==> src/rtl/dff_tester_pkg.sv <==
// dff_tester_pkg: states, step encoding and the fixed stimulus table for the DFF tester.
package dff_tester_pkg;
   typedef enum logic [2:0] {IDLE, DRIVE, WAIT, CHECK, DONE} state_t;
   typedef struct packed {
      logic rst;
      logic ce;
      logic d;
      logic oe;
   } step_t;
   localparam int NUM_STEPS = 8;
   localparam step_t STEPS [NUM_STEPS] = '{
      step_t'(4'b1001), step_t'(4'b0111), step_t'(4'b0001), step_t'(4'b0101),
      step_t'(4'b0010), step_t'(4'b0111), step_t'(4'b1101), step_t'(4'b0111)
   };
   // m is {m4,m3,m2,m1}; q1 and q3 are inverted outputs of the DUT
   function automatic logic [3:0] exp_pins(input logic [3:0] m, input logic oe, input logic hiz);
      return oe ? {m[3], ~m[2], m[1], ~m[0]} : {4{hiz}};
   endfunction
endpackage

==> src/rtl/dff_tester_sync.sv <==
// dff_tester_sync: 2-flop synchronizer for the asynchronous DUT output pins.
module dff_tester_sync (
   input  logic       clk,
   input  logic       rstin_n,
   input  logic [3:0] d,
   output logic [3:0] q
);
   logic [3:0] s1;
   always_ff @(posedge clk or negedge rstin_n)
      if (!rstin_n) {q, s1} <= 8'h00;
      else          {q, s1} <= {s1, d};
endmodule

==> src/rtl/dff_tester.sv <==
// dff_tester: drives an external DFF through a fixed 8-step sequence and checks its pins.
module dff_tester
   import dff_tester_pkg::*;
#(
   parameter int   SETTLE  = 4,
   parameter logic HIZ_VAL = 1'b1
) (
   input  logic       clk,
   input  logic       rstin_n,
   input  logic       start,
   input  logic [3:0] dut_q,
   output logic       dut_d,
   output logic       dut_rst,
   output logic       dut_ce,
   output logic       dut_oe,
   output logic       busy,
   output logic       done,
   output logic       pass,
   output logic [7:0] err_count,
   output logic       fail_valid,
   output logic [2:0] fail_step,
   output logic [3:0] fail_bits
);
   state_t     state_r, state_n;
   logic [3:0] cnt, m, q_s, diff;
   logic [2:0] step, step_n;

   dff_tester_sync u_sync (.clk(clk), .rstin_n(rstin_n), .d(dut_q), .q(q_s));

   always_ff @(posedge clk or negedge rstin_n)
      if (!rstin_n) state_r <= IDLE;
      else          state_r <= state_n;

   always_comb begin
      state_n = state_r;
      case (state_r)
         IDLE, DONE: state_n = start ? DRIVE : state_r;
         DRIVE:      state_n = WAIT;
         WAIT:       state_n = (cnt == 4'(SETTLE - 1)) ? CHECK : WAIT;
         CHECK:      state_n = (step == 3'(NUM_STEPS - 1)) ? DONE : DRIVE;
         default:    state_n = IDLE;
      endcase
   end

   always_comb begin
      busy = state_r inside {DRIVE, WAIT, CHECK};
      done = state_r == DONE;
      pass = done && err_count == 8'd0;
   end

   assign step_n = (state_r == CHECK) ? step + 3'd1 : 3'd0;
   assign diff   = exp_pins(m, dut_oe, HIZ_VAL) ^ q_s;

   // the reference model captures with the DUT, on the edge that ends DRIVE
   always_ff @(posedge clk or negedge rstin_n)
      if (!rstin_n) begin
         cnt        <= 4'd0;
         step       <= 3'd0;
         {dut_rst, dut_ce, dut_d, dut_oe} <= 4'b1000;
         m          <= 4'b1001;
         err_count  <= 8'd0;
         fail_valid <= 1'b0;
         fail_step  <= 3'd0;
         fail_bits  <= 4'd0;
      end else begin
         cnt <= (state_r == WAIT) ? cnt + 4'd1 : 4'd0;
         if (state_n == DRIVE) begin
            step <= step_n;
            {dut_rst, dut_ce, dut_d, dut_oe} <= STEPS[step_n];
         end
         if (state_r == DRIVE) m <= dut_rst ? 4'b1001 : dut_ce ? {4{dut_d}} : m;
         if (state_n == DRIVE && state_r != CHECK) begin
            err_count  <= 8'd0;
            fail_valid <= 1'b0;
            fail_step  <= 3'd0;
            fail_bits  <= 4'd0;
         end else if (state_r == CHECK && |diff) begin
            err_count <= (err_count == 8'hFF) ? err_count : err_count + 8'd1;
            if (!fail_valid) begin
               fail_valid <= 1'b1;
               fail_step  <= step;
               fail_bits  <= diff;
            end
         end
      end
endmodule

==> config.mk <==
export PLATFORM = ihp-sg13g2
export DESIGN_NAME = dff_tester
export DESIGN_NICKNAME = d
export VERILOG_FILES = /design/src/rtl/dff_tester_pkg.sv /design/src/rtl/dff_tester_sync.sv /design/src/rtl/dff_tester.sv
export SDC_FILE = /design/constraint.sdc
export NUM_CORES = 1
export LEC_CHECK = 0
export ABC_AREA = 1
export BUFFER_PORTS_ARGS = -buffer_cell sg13g2_buf_2
export CAP_MARGIN = 20
export CORE_MARGIN = 20
export CORE_UTILIZATION = 60
export DETAILED_ROUTE_END_ITERATION = 10
export PLACE_DENSITY = 0.95
export SLEW_MARGIN = 0
export SYNTH_ARGS = -nofsm -noshare
export SYNTH_HDL_FRONTEND = slang
export SYNTH_SLANG_ARGS = --single-unit
==> constraint.sdc <==
create_clock -name clk -period 2.89 [get_ports clk]
set_clock_uncertainty 0.15 [all_clocks]
set_input_delay 0.4335 -clock clk [delete_from_list [all_inputs] [get_ports clk]]
set_output_delay 0.4335 -clock clk [all_outputs]
set_load 0.05 [all_outputs]
==> Word level (Yosys, flattened, before mapping) <==
Memories as Yosys holds them, arrays and structs flattened. A register that Yosys moved wholly into a read port is not among the register bits.
Cells that the tools add are included.
{ "word_totals": {"register_bits": 38, "rom_bits": 32, "inputBits": 7, "wordCells": 63, "memories": 1} }
{ "mem_list": {"columns": ["name", "depth", "word_bits", "rd", "rd_ports_with_merged_regs", "write_ports", "line_no", "rtl"], "rows": [
  ["(name not given)", 8, 4, 1, 1, 0, "dff_tester.sv:69", "{dut_rst, dut_ce, dut_d, dut_oe} <= STEPS[step_n];"]
]} }
{ "op_classes": {"add_sub_neg": 3, "n_eq_ne": 11, "mux": 20, "bitwise": 4, "n_reduce_logical": 14} }
{ "ops": {"columns": ["op", "n"], "rows": [
  ["4-bit 2-to-1 mux", 7],
  ["8-bit 2-to-1 mux", 3],
  ["3-bit 2-to-1 mux", 6],
  ["3-bit one-hot mux with 4 select lines", 1],
  ["8-bit by 1-bit adder with 8-bit output, second input constant", 1],
  ["8-bit equality test, second input constant", 1],
  ["8-bit zero test", 1],
  ["3-bit by 1-bit equality test with 1-bit output, second input constant", 2],
  ["3-bit by 2-bit equality test with 1-bit output, second input constant", 2],
  ["3-bit equality test, second input constant", 2],
  ["2-bit AND reduction", 3],
  ["4-bit by 1-bit adder with 4-bit output, second input constant", 1],
  ["4-bit by 2-bit equality test with 1-bit output, second input constant", 1],
  ["3-bit inverter with 4-bit output", 1],
  ["2-bit nonzero test", 2],
  ["4-bit OR reduction", 1],
  ["4-bit bitwise XOR", 1],
  ["3-bit by 1-bit adder with 3-bit output, second input constant", 1],
  ["1-bit logical AND", 3],
  ["3-bit zero test", 1],
  ["1-bit 2-to-1 mux", 3],
  ["3-bit by 2-bit != test with 1-bit output, second input constant", 1],
  ["3-bit nonzero test", 1],
  ["2-bit by 1-bit != test with 1-bit output, second input constant", 1],
  ["other kinds (4)", 5]
]} }

==> Longest topological paths before layout <==
Gate-level depths: netlist (run 1).
{ "depth": {"ltp_word": 7, "mapped_depth": 11, "mapped_depth_nobuf": 11} }

==> By module <==
A second synthesis (run 1) with hierarchy kept.
{ "unflattened": {"cells_unflattened": 204, "hier_area_um2": 3318.4} }
{ "modules_own_cells": {"columns": ["module", "instances", "cells_per_inst", "area_per_inst_um2"], "rows": [
  ["dff_tester", 1, 196, 2926.5],
  ["dff_tester_sync", 1, 8, 391.9]
]} }

==> Worst setup path after synthesis (run 1) <==
No wires, ideal clock.
{ "synth_path": {"kind": "register to output", "start": "reg err_count[0]", "end": "out pass", "t_arrival_ns": 1.181, "path_slack_ns": 1.125, "path_stages_with_launch": 4, "n_path_buf": 0, "path_cell_list": "dfrbpq_1 > nor2_1 > nand3_1 > nor4_1"} }
{ "synth_between": {"elab_chain_len": 2} }
{ "synth_rtl": {"columns": ["element", "line_no", "rtl"], "rows": [
  ["start, declared", "dff_tester.sv:19", "output logic [7:0] err_count,"],
  ["start signal, assigned", "dff_tester.sv:78", "err_count <= (err_count == 8'hFF) ? err_count : err_count + 8'd1;"],
  ["8-bit zero test", "dff_tester.sv:48", "pass = done && err_count == 8'd0;"],
  ["1-bit logical AND", "dff_tester.sv:48", null],
  ["end, declared", "dff_tester.sv:18", "output logic pass,"]
]} }
Every way passes these cells.

==> Final worst setup path (run 1) <==
Same ends and word-level chain as after synthesis.

==> flow_summary.ini, run 1 <==
[synth]
synth_cells = 205
ys_types = 23
synthesis.nets = 212
synth_top_area_share_pct = 58.9
synthTopCellsByArea = dfrbpq_1, nand2_1, nand3_1, inv_1, o21ai_1
yosysTopAreaCell = dfrbpq_1
avgSynthCellArea_um2 = 16.2
ys_warn_count = 1
synth_seq_cells = 40
seq_area_frac_synth_pct = 58.9
syn_area_um2 = 3330

[placement]
routabilityCongestion = 0.477
dp_slack_ns = 1.51
placement.io_buffers = 29
postPlaceCellArea_um2 = 3640
dp_hpwl_um = 4060

[layout]
regArea_um2 = 1960
antenna_cells = 0
area_growth_pct = 13.4
nNetsFinal = 259
layout_commonest_cell = nand2_1
multi_input_area_um2 = 1210
nFillCells = 233
final_area_um2 = 3770
fin_util_pct = 75.0
final_cell_mix = nand2_1, dfrbpq_1, buf_2, inv_1, nand3_1
drive_gt1_share_pct = 22.0

[run]
maxCapViolations = 0

[cts]
cts_hold_buf = 0
cts_made_buffers = 9
clk_latency_ns = 0.22
cts-root-buf = buf_4
cts_tree = done
clock_sinks = 40
clockBufferDepth = 2
ctsResizeCount = 0
clk_pin_slew_ns = 0.04
htree_levels = 3
cts_setup_buffers = 0

[worst_setup_path]
crit_path_end_kind = output port
path_max_fanout = 5
cp.buffers_inverters = 1
slowest_stage = dfrbpq_1
startpoint_type = register
cp.arrival_ns = 0.99
path_cells = nor2_1 -> nand3_1 -> nor4_1 -> buf_2
cp.required_ns = 2.31
critPathTopFamily = simple AND/OR/NAND/NOR gates
crit_type = reg2out
critPathMaxStageDelay_ns = 0.23

[die]
dieHeight_um = 114
die_area_um2 = 13100
start_util_pct = 66.1
tap_cells = 0
rows = 18
core_um2 = 5030
die_w_um = 114
ios = 30

[sta]
fanout_violations = 0
hold_viol = 0
hold_ws_ns = 0.0402
slew_violations = 0
worst_slew_pin_slew_ns = 0.229
tns_ns = 0
setup_viol = 0
relSlewSlack_pct = 90.9
fin_crit_ns = 1.57
fmax_ghz = 0.637
rsz0062_at_grt = no
fin_ws_ns = 1.32
timing.final.crit_share_pct = 54.3

[route]
drt_iter0_drc = 78
viasPerCell = 5.72
routedWlPerCell_um = 21.2
first_pass_iters = 4
vias = 1430
wl_um = 5300
ant_nets = 0
post-route-drc-count = 0

[grt]
grt_pass1_wl_um = 8470
track_usage_pct = 6.17
antenna_found_initial = 0
grt_pass1_vias = 1415
gr-total-overflow = 0
grt_max_degree = 9

[pwr]
irDropWorstVdd_uv = 4590
p_per_area_nw_per_um2 = 486
leakage_nw = 98.7

[worst_hold_path]
hold_path.class = reg2reg

[run_status]
status = complete, no violations
==> synth_stat cells, drive strengths merged <==
master and n:
nor4 1, xnor2 5, nand4 1, nor2b 3, nand2b 4, o21ai 8, nor2 14, a21oi 8
nand3b 1, nand3 18, dfrbpq 40, nor3 6, a21o 1, inv 26, nand2 68, xor2 1
==> flip-flops by register name, indices dropped and copies added (netlist names) <==
signal	cells
step	3
fail_valid	1
fail_bits	4
dut_ce	1
dut_rst	1
m	2
state_r	3
cnt	4
fail_step	3
dut_oe	1
err_count	8
u_sync.s1	4
u_sync.q	4
dut_d	1
==> worst register-to-register path, stage delays in order (launching register included) <==
cell	delay, ns
dfrbpq_1	0.19
buf_1	0.15
nand2_1	0.08
nand2b_1	0.05
nand2_1	0.07
nor2_1	0.13
nand2_1	0.09
nand2_2	0.06
nor2_2	0.08
nor2_2	0.14
nand2_1	0.07
nand2_1	0.04
==> final cells by class <==
cell class	count	area share (%)
sequential	40	52.0
multi-input combinational	139	32.2
timing repair buffer	36	8.33
inverter	26	4.04
clock buffer	9	3.46
==> cell families after synthesis <==
kind of cell | share of synthesized area (%)
XOR/XNOR | 2.62
buffers and inverters | 4.58
AND/OR/NAND/NOR | 29.0
AO/OA/AOI/OAI | 4.91
flip-flops | 58.9
==> metrics by stage <==
step | total power, W | instances
floorplan | 0.00144 | 205
global placement | 0.00160 | 241
detailed placement | 0.00161 | 241
CTS | 0.00184 | 250
global route | 0.00192 | 250
finish | 0.00183 | 250
==> report_power, final <==
part           switching (W)  internal [W]  total (W)
Clock               0.000117      0.000114   0.000231
Sequential         0.0000737      0.000955    0.00103
Combinational       0.000398      0.000174   0.000572
Total               0.000589       0.00124    0.00183
==> layer usage <==
| metal | vias up | GRT usage, % | wire (um) |
|---|---|---|---|
| Metal1 | 773 | - | - |
| Metal5 | - | 0 | 0 |
| Metal3 | 24 | 9.08 | 2270 |
| Metal4 | 0 | 0 | 102 |
| Metal2 | 633 | 16.5 | 2930 |
==> final timing paths <==
check | from | cells after the start | slack [ns] | to
max | err_count[0]$_DFFE_PN0P_ | 4 | 1.32 | pass
max reg2reg | dut_oe$_DFFE_PN0P_ | 11 | 1.48 | fail_step[2]$_DFFE_PN0P_
min | u_sync.s1[3]$_DFF_PN0_ | 0 | 0.04 | u_sync.q[3]$_DFF_PN0_
min in group asynchronous | rstin_n | 1 | 0.30 | err_count[3]$_DFFE_PN0P_
min reg2reg | u_sync.s1[3]$_DFF_PN0_ | 0 | 0.04 | u_sync.q[3]$_DFF_PN0_
max in group asynchronous | rstin_n | 3 | 1.77 | u_sync.q[1]$_DFF_PN0_
(Power assumes the default switching activity.)
==> run 2: changes to the inputs <==
ABC_AREA = 0   (was 1)
CORE_UTILIZATION = 51   (was 60)
PLACE_DENSITY = 0.87   (was 0.95)
clock period = 1.4 ns   (was 2.89 ns; I/O delays follow)
==> run 2 against run 1 <==
Net effect:
- worst hold slack improved by 0.0082 ns
- non-clock buffer count rose by 24
- via count rose by 14%
- clock power rose by 140%
- cell count rose by 8.8%
- synthesized cell count fell by 0.98%
- first-iteration DRC count rose by 24%
- setup slack got worse by 1.3 ns
- sequential power rose by 110%
- die area rose by 17%
- critical endpoint is now err_count[5]$_DFFE_PN0P_
- highest routed layer is now Metal5
==> flow_summary.ini, run 2 <==
[sta]
fin_crit_ns = 1.33
hold_viol = 0
fanout_violations = 0
tns_ns = 0
hold_ws_ns = 0.0484
fin_ws_ns = 0.0674
worst_slew_pin_slew_ns = 0.356
setup_viol = 0
timing.final.crit_share_pct = 95.2
slew_violations = 0
fmax_ghz = 0.750
relSlewSlack_pct = 85.8

[layout]
nNetsFinal = 274
largest_reg_flops = 8
final_cell_mix = dfrbpq_1, buf_2, buf_1, nor2_1, inv_1
drive_gt1_share_pct = 22.1
regMostFlops = err_count
area_growth_pct = 20.8
antenna_cells = 0
final_area_um2 = 4320

[grt]
grt_pass1_wl_um = 10000
antenna_found_initial = 0
grt_pass1_vias = 1662
grt_max_degree = 9
track_usage_pct = 5.66
gr-total-overflow = 0

[synth]
yosys.area_share.simple_pct = 20.1
ys_warn_count = 1
synthMuxAreaShare_pct = 6.09
synth.most_common_cell = dfrbpq_1
synthesis.nets = 210
synth_seq_cells = 40
synthXorXnorAreaFrac_pct = 4.87
synth_flop_cell = dfrbpq_1
avgSynthCellArea_um2 = 17.6
yosysTopAreaCell = dfrbpq_1
synth_comb_area_leader = simple AND/OR/NAND/NOR gates
ys_types = 27
syn_area_um2 = 3580
synth-compound-area-share_pct = 9.59
synth_cells = 203
seq_area_frac_synth_pct = 54.8
synthTopCellsByArea = dfrbpq_1, mux2_1, nor2_1, o21ai_1, inv_1
synth_top_area_share_pct = 54.8
synth_commonest_cells = dfrbpq_1, nor2_1, inv_1, o21ai_1, nand2_1

[cts]
cts-root-buf = buf_4
htree_levels = 3
cts_made_buffers = 9
clk_pin_slew_ns = 0.04
clk_latency_ns = 0.22
clock_sinks = 40
cts_tree = done
clockBufferDepth = 2

[route]
routedWlPerCell_um = 23.6
viasPerCell = 5.99
drt_iter0_drc = 97
post-route-drc-count = 0
dr_wl_metal4_um = 181
first_pass_iters = 4
vias = 1628
ant_nets = 0
wl_metal3_um = 2770
wl_um = 6420
wl_metal2_um = 3450

[die]
die_w_um = 124
die_area_um2 = 15300
dieHeight_um = 124
core_um2 = 6630
ios = 30
start_util_pct = 53.9
tap_cells = 0
rows = 21

[placement]
routabilityCongestion = 0.486
dp_slack_ns = 0.0355
postPlaceCellArea_um2 = 3970
placement.io_buffers = 29
dp_hpwl_um = 4770

[worst_setup_path]
path_cells = buf_1 -> nor4_2 -> nor4_2 -> buf_8 -> buf_1 -> or2_1 -> a221oi_1
cp.arrival_ns = 1.26
crit_type = reg2reg
slowest_stage = dfrbpq_2
cp.required_ns = 1.33
reg2regPathDepth = 7
crit_path_end_kind = register
startpoint_type = register
path_max_fanout = 6
critPathMaxStageDelay_ns = 0.20

[pwr]
finalPower_w = 0.00414
irDropWorstVdd_uv = 8110
leakage_nw = 175
p_per_area_nw_per_um2 = 958

[worst_hold_path]
hold_path.class = reg2reg
hold_depth = 0

[run_status]
status = complete, no violations

[run]
maxCapViolations = 0
run 2: cell families after synthesis:
kind of cell / Yosys count
AND/OR/NAND/NOR: 81
AO/OA/AOI/OAI: 32
multiplexers: 12
buffers and inverters: 26
XOR/XNOR: 12
flip-flops: 40
run 2: cell type report:
class	instances	area [um^2]
clock buffers	16	181
inverters	19	103
fillers	302	2310
repair buffers	60	570
multi-input cells	137	1500
flip-flops and latches	40	1970
run 2: layer usage:
layer   GRT usage (%)  vias to the layer above  share of wire (%)
Metal2           14.3                      739                 54
Metal5              0                        -               0.19
Metal4         0.0912                        2                2.8
Metal1              -                      846                  -
Metal3           8.91                       41                 43
run 2: where the power goes:
part,switching (W),total [W],internal [W]
sequential,0.000184,0.00216,0.00198
combinational,0.000847,0.00142,0.000574
clock,0.000261,0.000553,0.000292
total,0.00129,0.00414,0.00285
run 2: worst paths after layout:
kind                                   startpoint                        to  slack (ns)
min in group asynchronous                 rstin_n  fail_step[0]$_DFFE_PN0P_        0.08
hold / removal             u_sync.s1[3]$_DFF_PN0_     u_sync.q[3]$_DFF_PN0_        0.05
hold reg to reg            u_sync.s1[3]$_DFF_PN0_     u_sync.q[3]$_DFF_PN0_        0.05
setup reg to reg                 m[2]$_DFFE_PN0P_  err_count[5]$_DFFE_PN0P_        0.07
setup / recovery                 m[2]$_DFFE_PN0P_  err_count[5]$_DFFE_PN0P_        0.07
max in group asynchronous                 rstin_n    u_sync.s1[3]$_DFF_PN0_        0.67
run 2: repair_timing:
| action | CTS | global route |
|---|---|---|
| endpoints found under the setup margin | 1 | 9 |
| hold endpoints to repair | 5 | 0 |
| setup buffers | 0 | 5 |
| hold buffers | 5 | 0 |
| pin swaps | 0 | 5 |
| resized for setup | 1 | 13 |
run 2: worst max-delay path: cells and delay by family, from the launching register on:
family | cells | cell delay, ns
compound gates | 1 | 0.14
flops | 1 | 0.20
buf+inv | 3 | 0.28
simple gates | 3 | 0.41
run 2: stage by stage:
stage,utilization (%),std cells
finish,65.1,272
global placement,59.8,246
floorplan,-,203
detailed placement,59.8,246
global route,65.1,272
CTS,63.8,267
==> run 3: changes to the inputs <==
CAP_MARGIN = not set   (was 20)
CORE_UTILIZATION = 61   (was 51)
PLACE_DENSITY = 0.95   (was 0.87)
SYNTH_HIERARCHICAL = 1   (was not set)
clock period = 1.7 ns   (was 1.4 ns; I/O delays follow)
==> run 3 against run 2 <==
Net effect:
- core utilization increased by 9.5 points
- area after synthesis increased by 0.20%
- largest cell class unchanged
- sequential share of layout area increased by 2.4 points
- critical endpoint unchanged
- critical path type unchanged
- worst hold slack got worse by 0.0023 ns
- sequential cell count unchanged
- cell count decreased by 6.3%
- combinational power decreased by 20%
==> flow_summary.ini, run 3 <==
[cts]
cts_tree = done
cts-root-buf = buf_4
clock_sinks = 40
clockBufferDepth = 2
cts_made_buffers = 9
cts_setup_buffers = 0
clk_latency_ns = 0.22
htree_levels = 3
clk_pin_slew_ns = 0.04

[layout]
layout_commonest_cell = dfrbpq_1
fin_cells = 255
regMostFlops = err_count
final_cell_mix = dfrbpq_1, buf_2, nor2_1, inv_1, buf_1
antenna_cells = 0
regArea_um2 = 1960
multi_input_area_um2 = 1420
final_area_um2 = 4090
area_growth_pct = 14.1
nFillCells = 254
nNetsFinal = 264
largest_reg_flops = 8
drive_gt1_share_pct = 15.7

[synth]
yosysTopAreaCell = dfrbpq_1
synth_seq_cells = 40
synth_top_area_share_pct = 54.7
synth_commonest_cells = dfrbpq_1, nor2_1, inv_1, o21ai_1, nand2_1
synth_flop_cell = dfrbpq_1
synthTopCellsByArea = dfrbpq_1, mux2_1, nor2_1, o21ai_1, inv_1
synth_cells = 203
synth-compound-area-share_pct = 9.47
synthesis.nets = 210
synthMuxAreaShare_pct = 5.57
synth.most_common_cell = dfrbpq_1
ys_warn_count = 4
ys_types = 27
synthXorXnorAreaFrac_pct = 4.86
seq_area_frac_synth_pct = 54.7
yosys.area_share.simple_pct = 19.8
avgSynthCellArea_um2 = 17.7
syn_area_um2 = 3580
synth_comb_area_leader = simple AND/OR/NAND/NOR gates

[sta]
fin_ws_ns = 0.0695
fmax_ghz = 0.613
hold_viol = 0
worst_slew_pin_slew_ns = 0.397
setup_viol = 0
slew_violations = 0
rsz0062_at_grt = no
tns_ns = 0
fin_crit_ns = 1.63
fanout_violations = 0
relSlewSlack_pct = 84.2
timing.final.crit_share_pct = 95.9

[worst_setup_path]
startpoint_type = register
slowest_stage = dfrbpq_1
cp.required_ns = 1.63
path_max_fanout = 8
critPathMaxStageDelay_ns = 0.27
crit_path_end_kind = register
cp.arrival_ns = 1.56
cp_common_cell = a221oi_1
path_cells = nand2_1 -> xnor2_1 -> a221oi_1 -> buf_1 -> o21ai_1 -> a221oi_1
crit_type = reg2reg
critPathTopFamily = compound AO/OA/AOI/OAI gates
cp.buffers_inverters = 1

[placement]
routabilityCongestion = 0.528
dp_hpwl_um = 4790
dp_slack_ns = 0.169
dp_cells = 242
postPlaceCellArea_um2 = 3890
placement.io_buffers = 29

[die]
ios = 30
rows = 19
tap_cells = 0
die_area_um2 = 13600
core_um2 = 5480
dieHeight_um = 117
die_w_um = 117
start_util_pct = 65.4

[route]
first_pass_iters = 4
ant_nets = 0
viasPerCell = 6.45
post-route-drc-count = 0
vias = 1644
drt_iter0_drc = 117
routedWlPerCell_um = 25.2
wl_um = 6420

[run_status]
status = complete, no violations

[pwr]
p_per_area_nw_per_um2 = 810
leakage_nw = 108
irDropWorstVdd_uv = 6330
finalPower_w = 0.00331

[grt]
antenna_found_initial = 0
grt_pass1_wl_um = 10300
grt_max_degree = 9
track_usage_pct = 6.68
gr-total-overflow = 0
grt_pass1_vias = 1649

[run]
maxCapViolations = 0

[worst_hold_path]
hold_path.class = reg2reg
[run 3: changes by cell type after synthesis, sizes merged, moves of 2 or more]
cell | previous run | this run
nor4 | 8 | 10
nor3 | 6 | 8
buf | 7 | 9
and3 | 4 | 2
[run 3: path summary, 6_finish.rpt]
check	startpoint	end	slack (ns)	depth (start not counted)
worst min-delay path	u_sync/s1[0]$_DFF_PN0_	u_sync/q[0]$_DFF_PN0_	0.05	0
worst max register to register	dut_oe$_DFFE_PN0P_	err_count[5]$_DFFE_PN0P_	0.07	6
max in group asynchronous	rstin_n	fail_step[0]$_DFFE_PN0P_	0.77	3
min in group asynchronous	rstin_n	err_count[5]$_DFFE_PN0P_	0.10	1
worst max-delay path	dut_oe$_DFFE_PN0P_	err_count[5]$_DFFE_PN0P_	0.07	6
worst min register to register	u_sync/s1[0]$_DFF_PN0_	u_sync/q[0]$_DFF_PN0_	0.05	0
[run 3: per-layer routing]
layer,vias to the layer above,global-route usage [%],wire length (um)
Metal1,823,-,-
Metal2,756,17.9,3340
Metal3,65,9.78,2730
Metal4,0,0.104,352
Metal5,-,0,0
[run 3: layout make-up]
class,count,area share (%)
Clock buffer,9,3.19
Sequential cell,40,47.9
Inverter,20,2.66
Timing Repair Buffer,52,11.4
Multi-Input combinational cell,134,34.8
[run 3: kinds of logic (layout without fill, tap and decap cells)]
| group | Yosys count | count (layout) |
|---|---|---|
| AO/OA/AOI/OAI | 32 | 32 |
| AND/OR/NAND/NOR | 79 | 79 |
| buffers and inverters | 29 | 81 |
| XOR/XNOR | 12 | 12 |
| flip-flops | 40 | 40 |
| multiplexers | 11 | 11 |
[run 3: what timing repair did]
action	CTS	global route
gates resized for setup	0	0
hold buffers	4	0
endpoints found under the hold margin	4	0
[run 3: worst register-to-register path: stages, from the launching register on]
cell,delay [ns]
dfrbpq_1,0.27
nand2_1,0.15
xnor2_1,0.13
a221oi_1,0.27
buf_1,0.26
o21ai_1,0.10
a221oi_1,0.16
[run 3: report_power, final]
group	switching [W]	internal, W	total [W]
Combinational	0.000706	0.000430	0.00114
Clock	0.000196	0.000194	0.000389
Sequential	0.000156	0.00163	0.00179
Total	0.00106	0.00226	0.00331
[run 3: per-stage QoR]
stage	hold WS [ns]	util [%]
global route	0.0297	74.6
detailed placement	0.0367	71.0
global placement	0.0359	71.0
floorplan	0.0336	-
CTS	0.0368	74.6
finish	0.0461	74.6
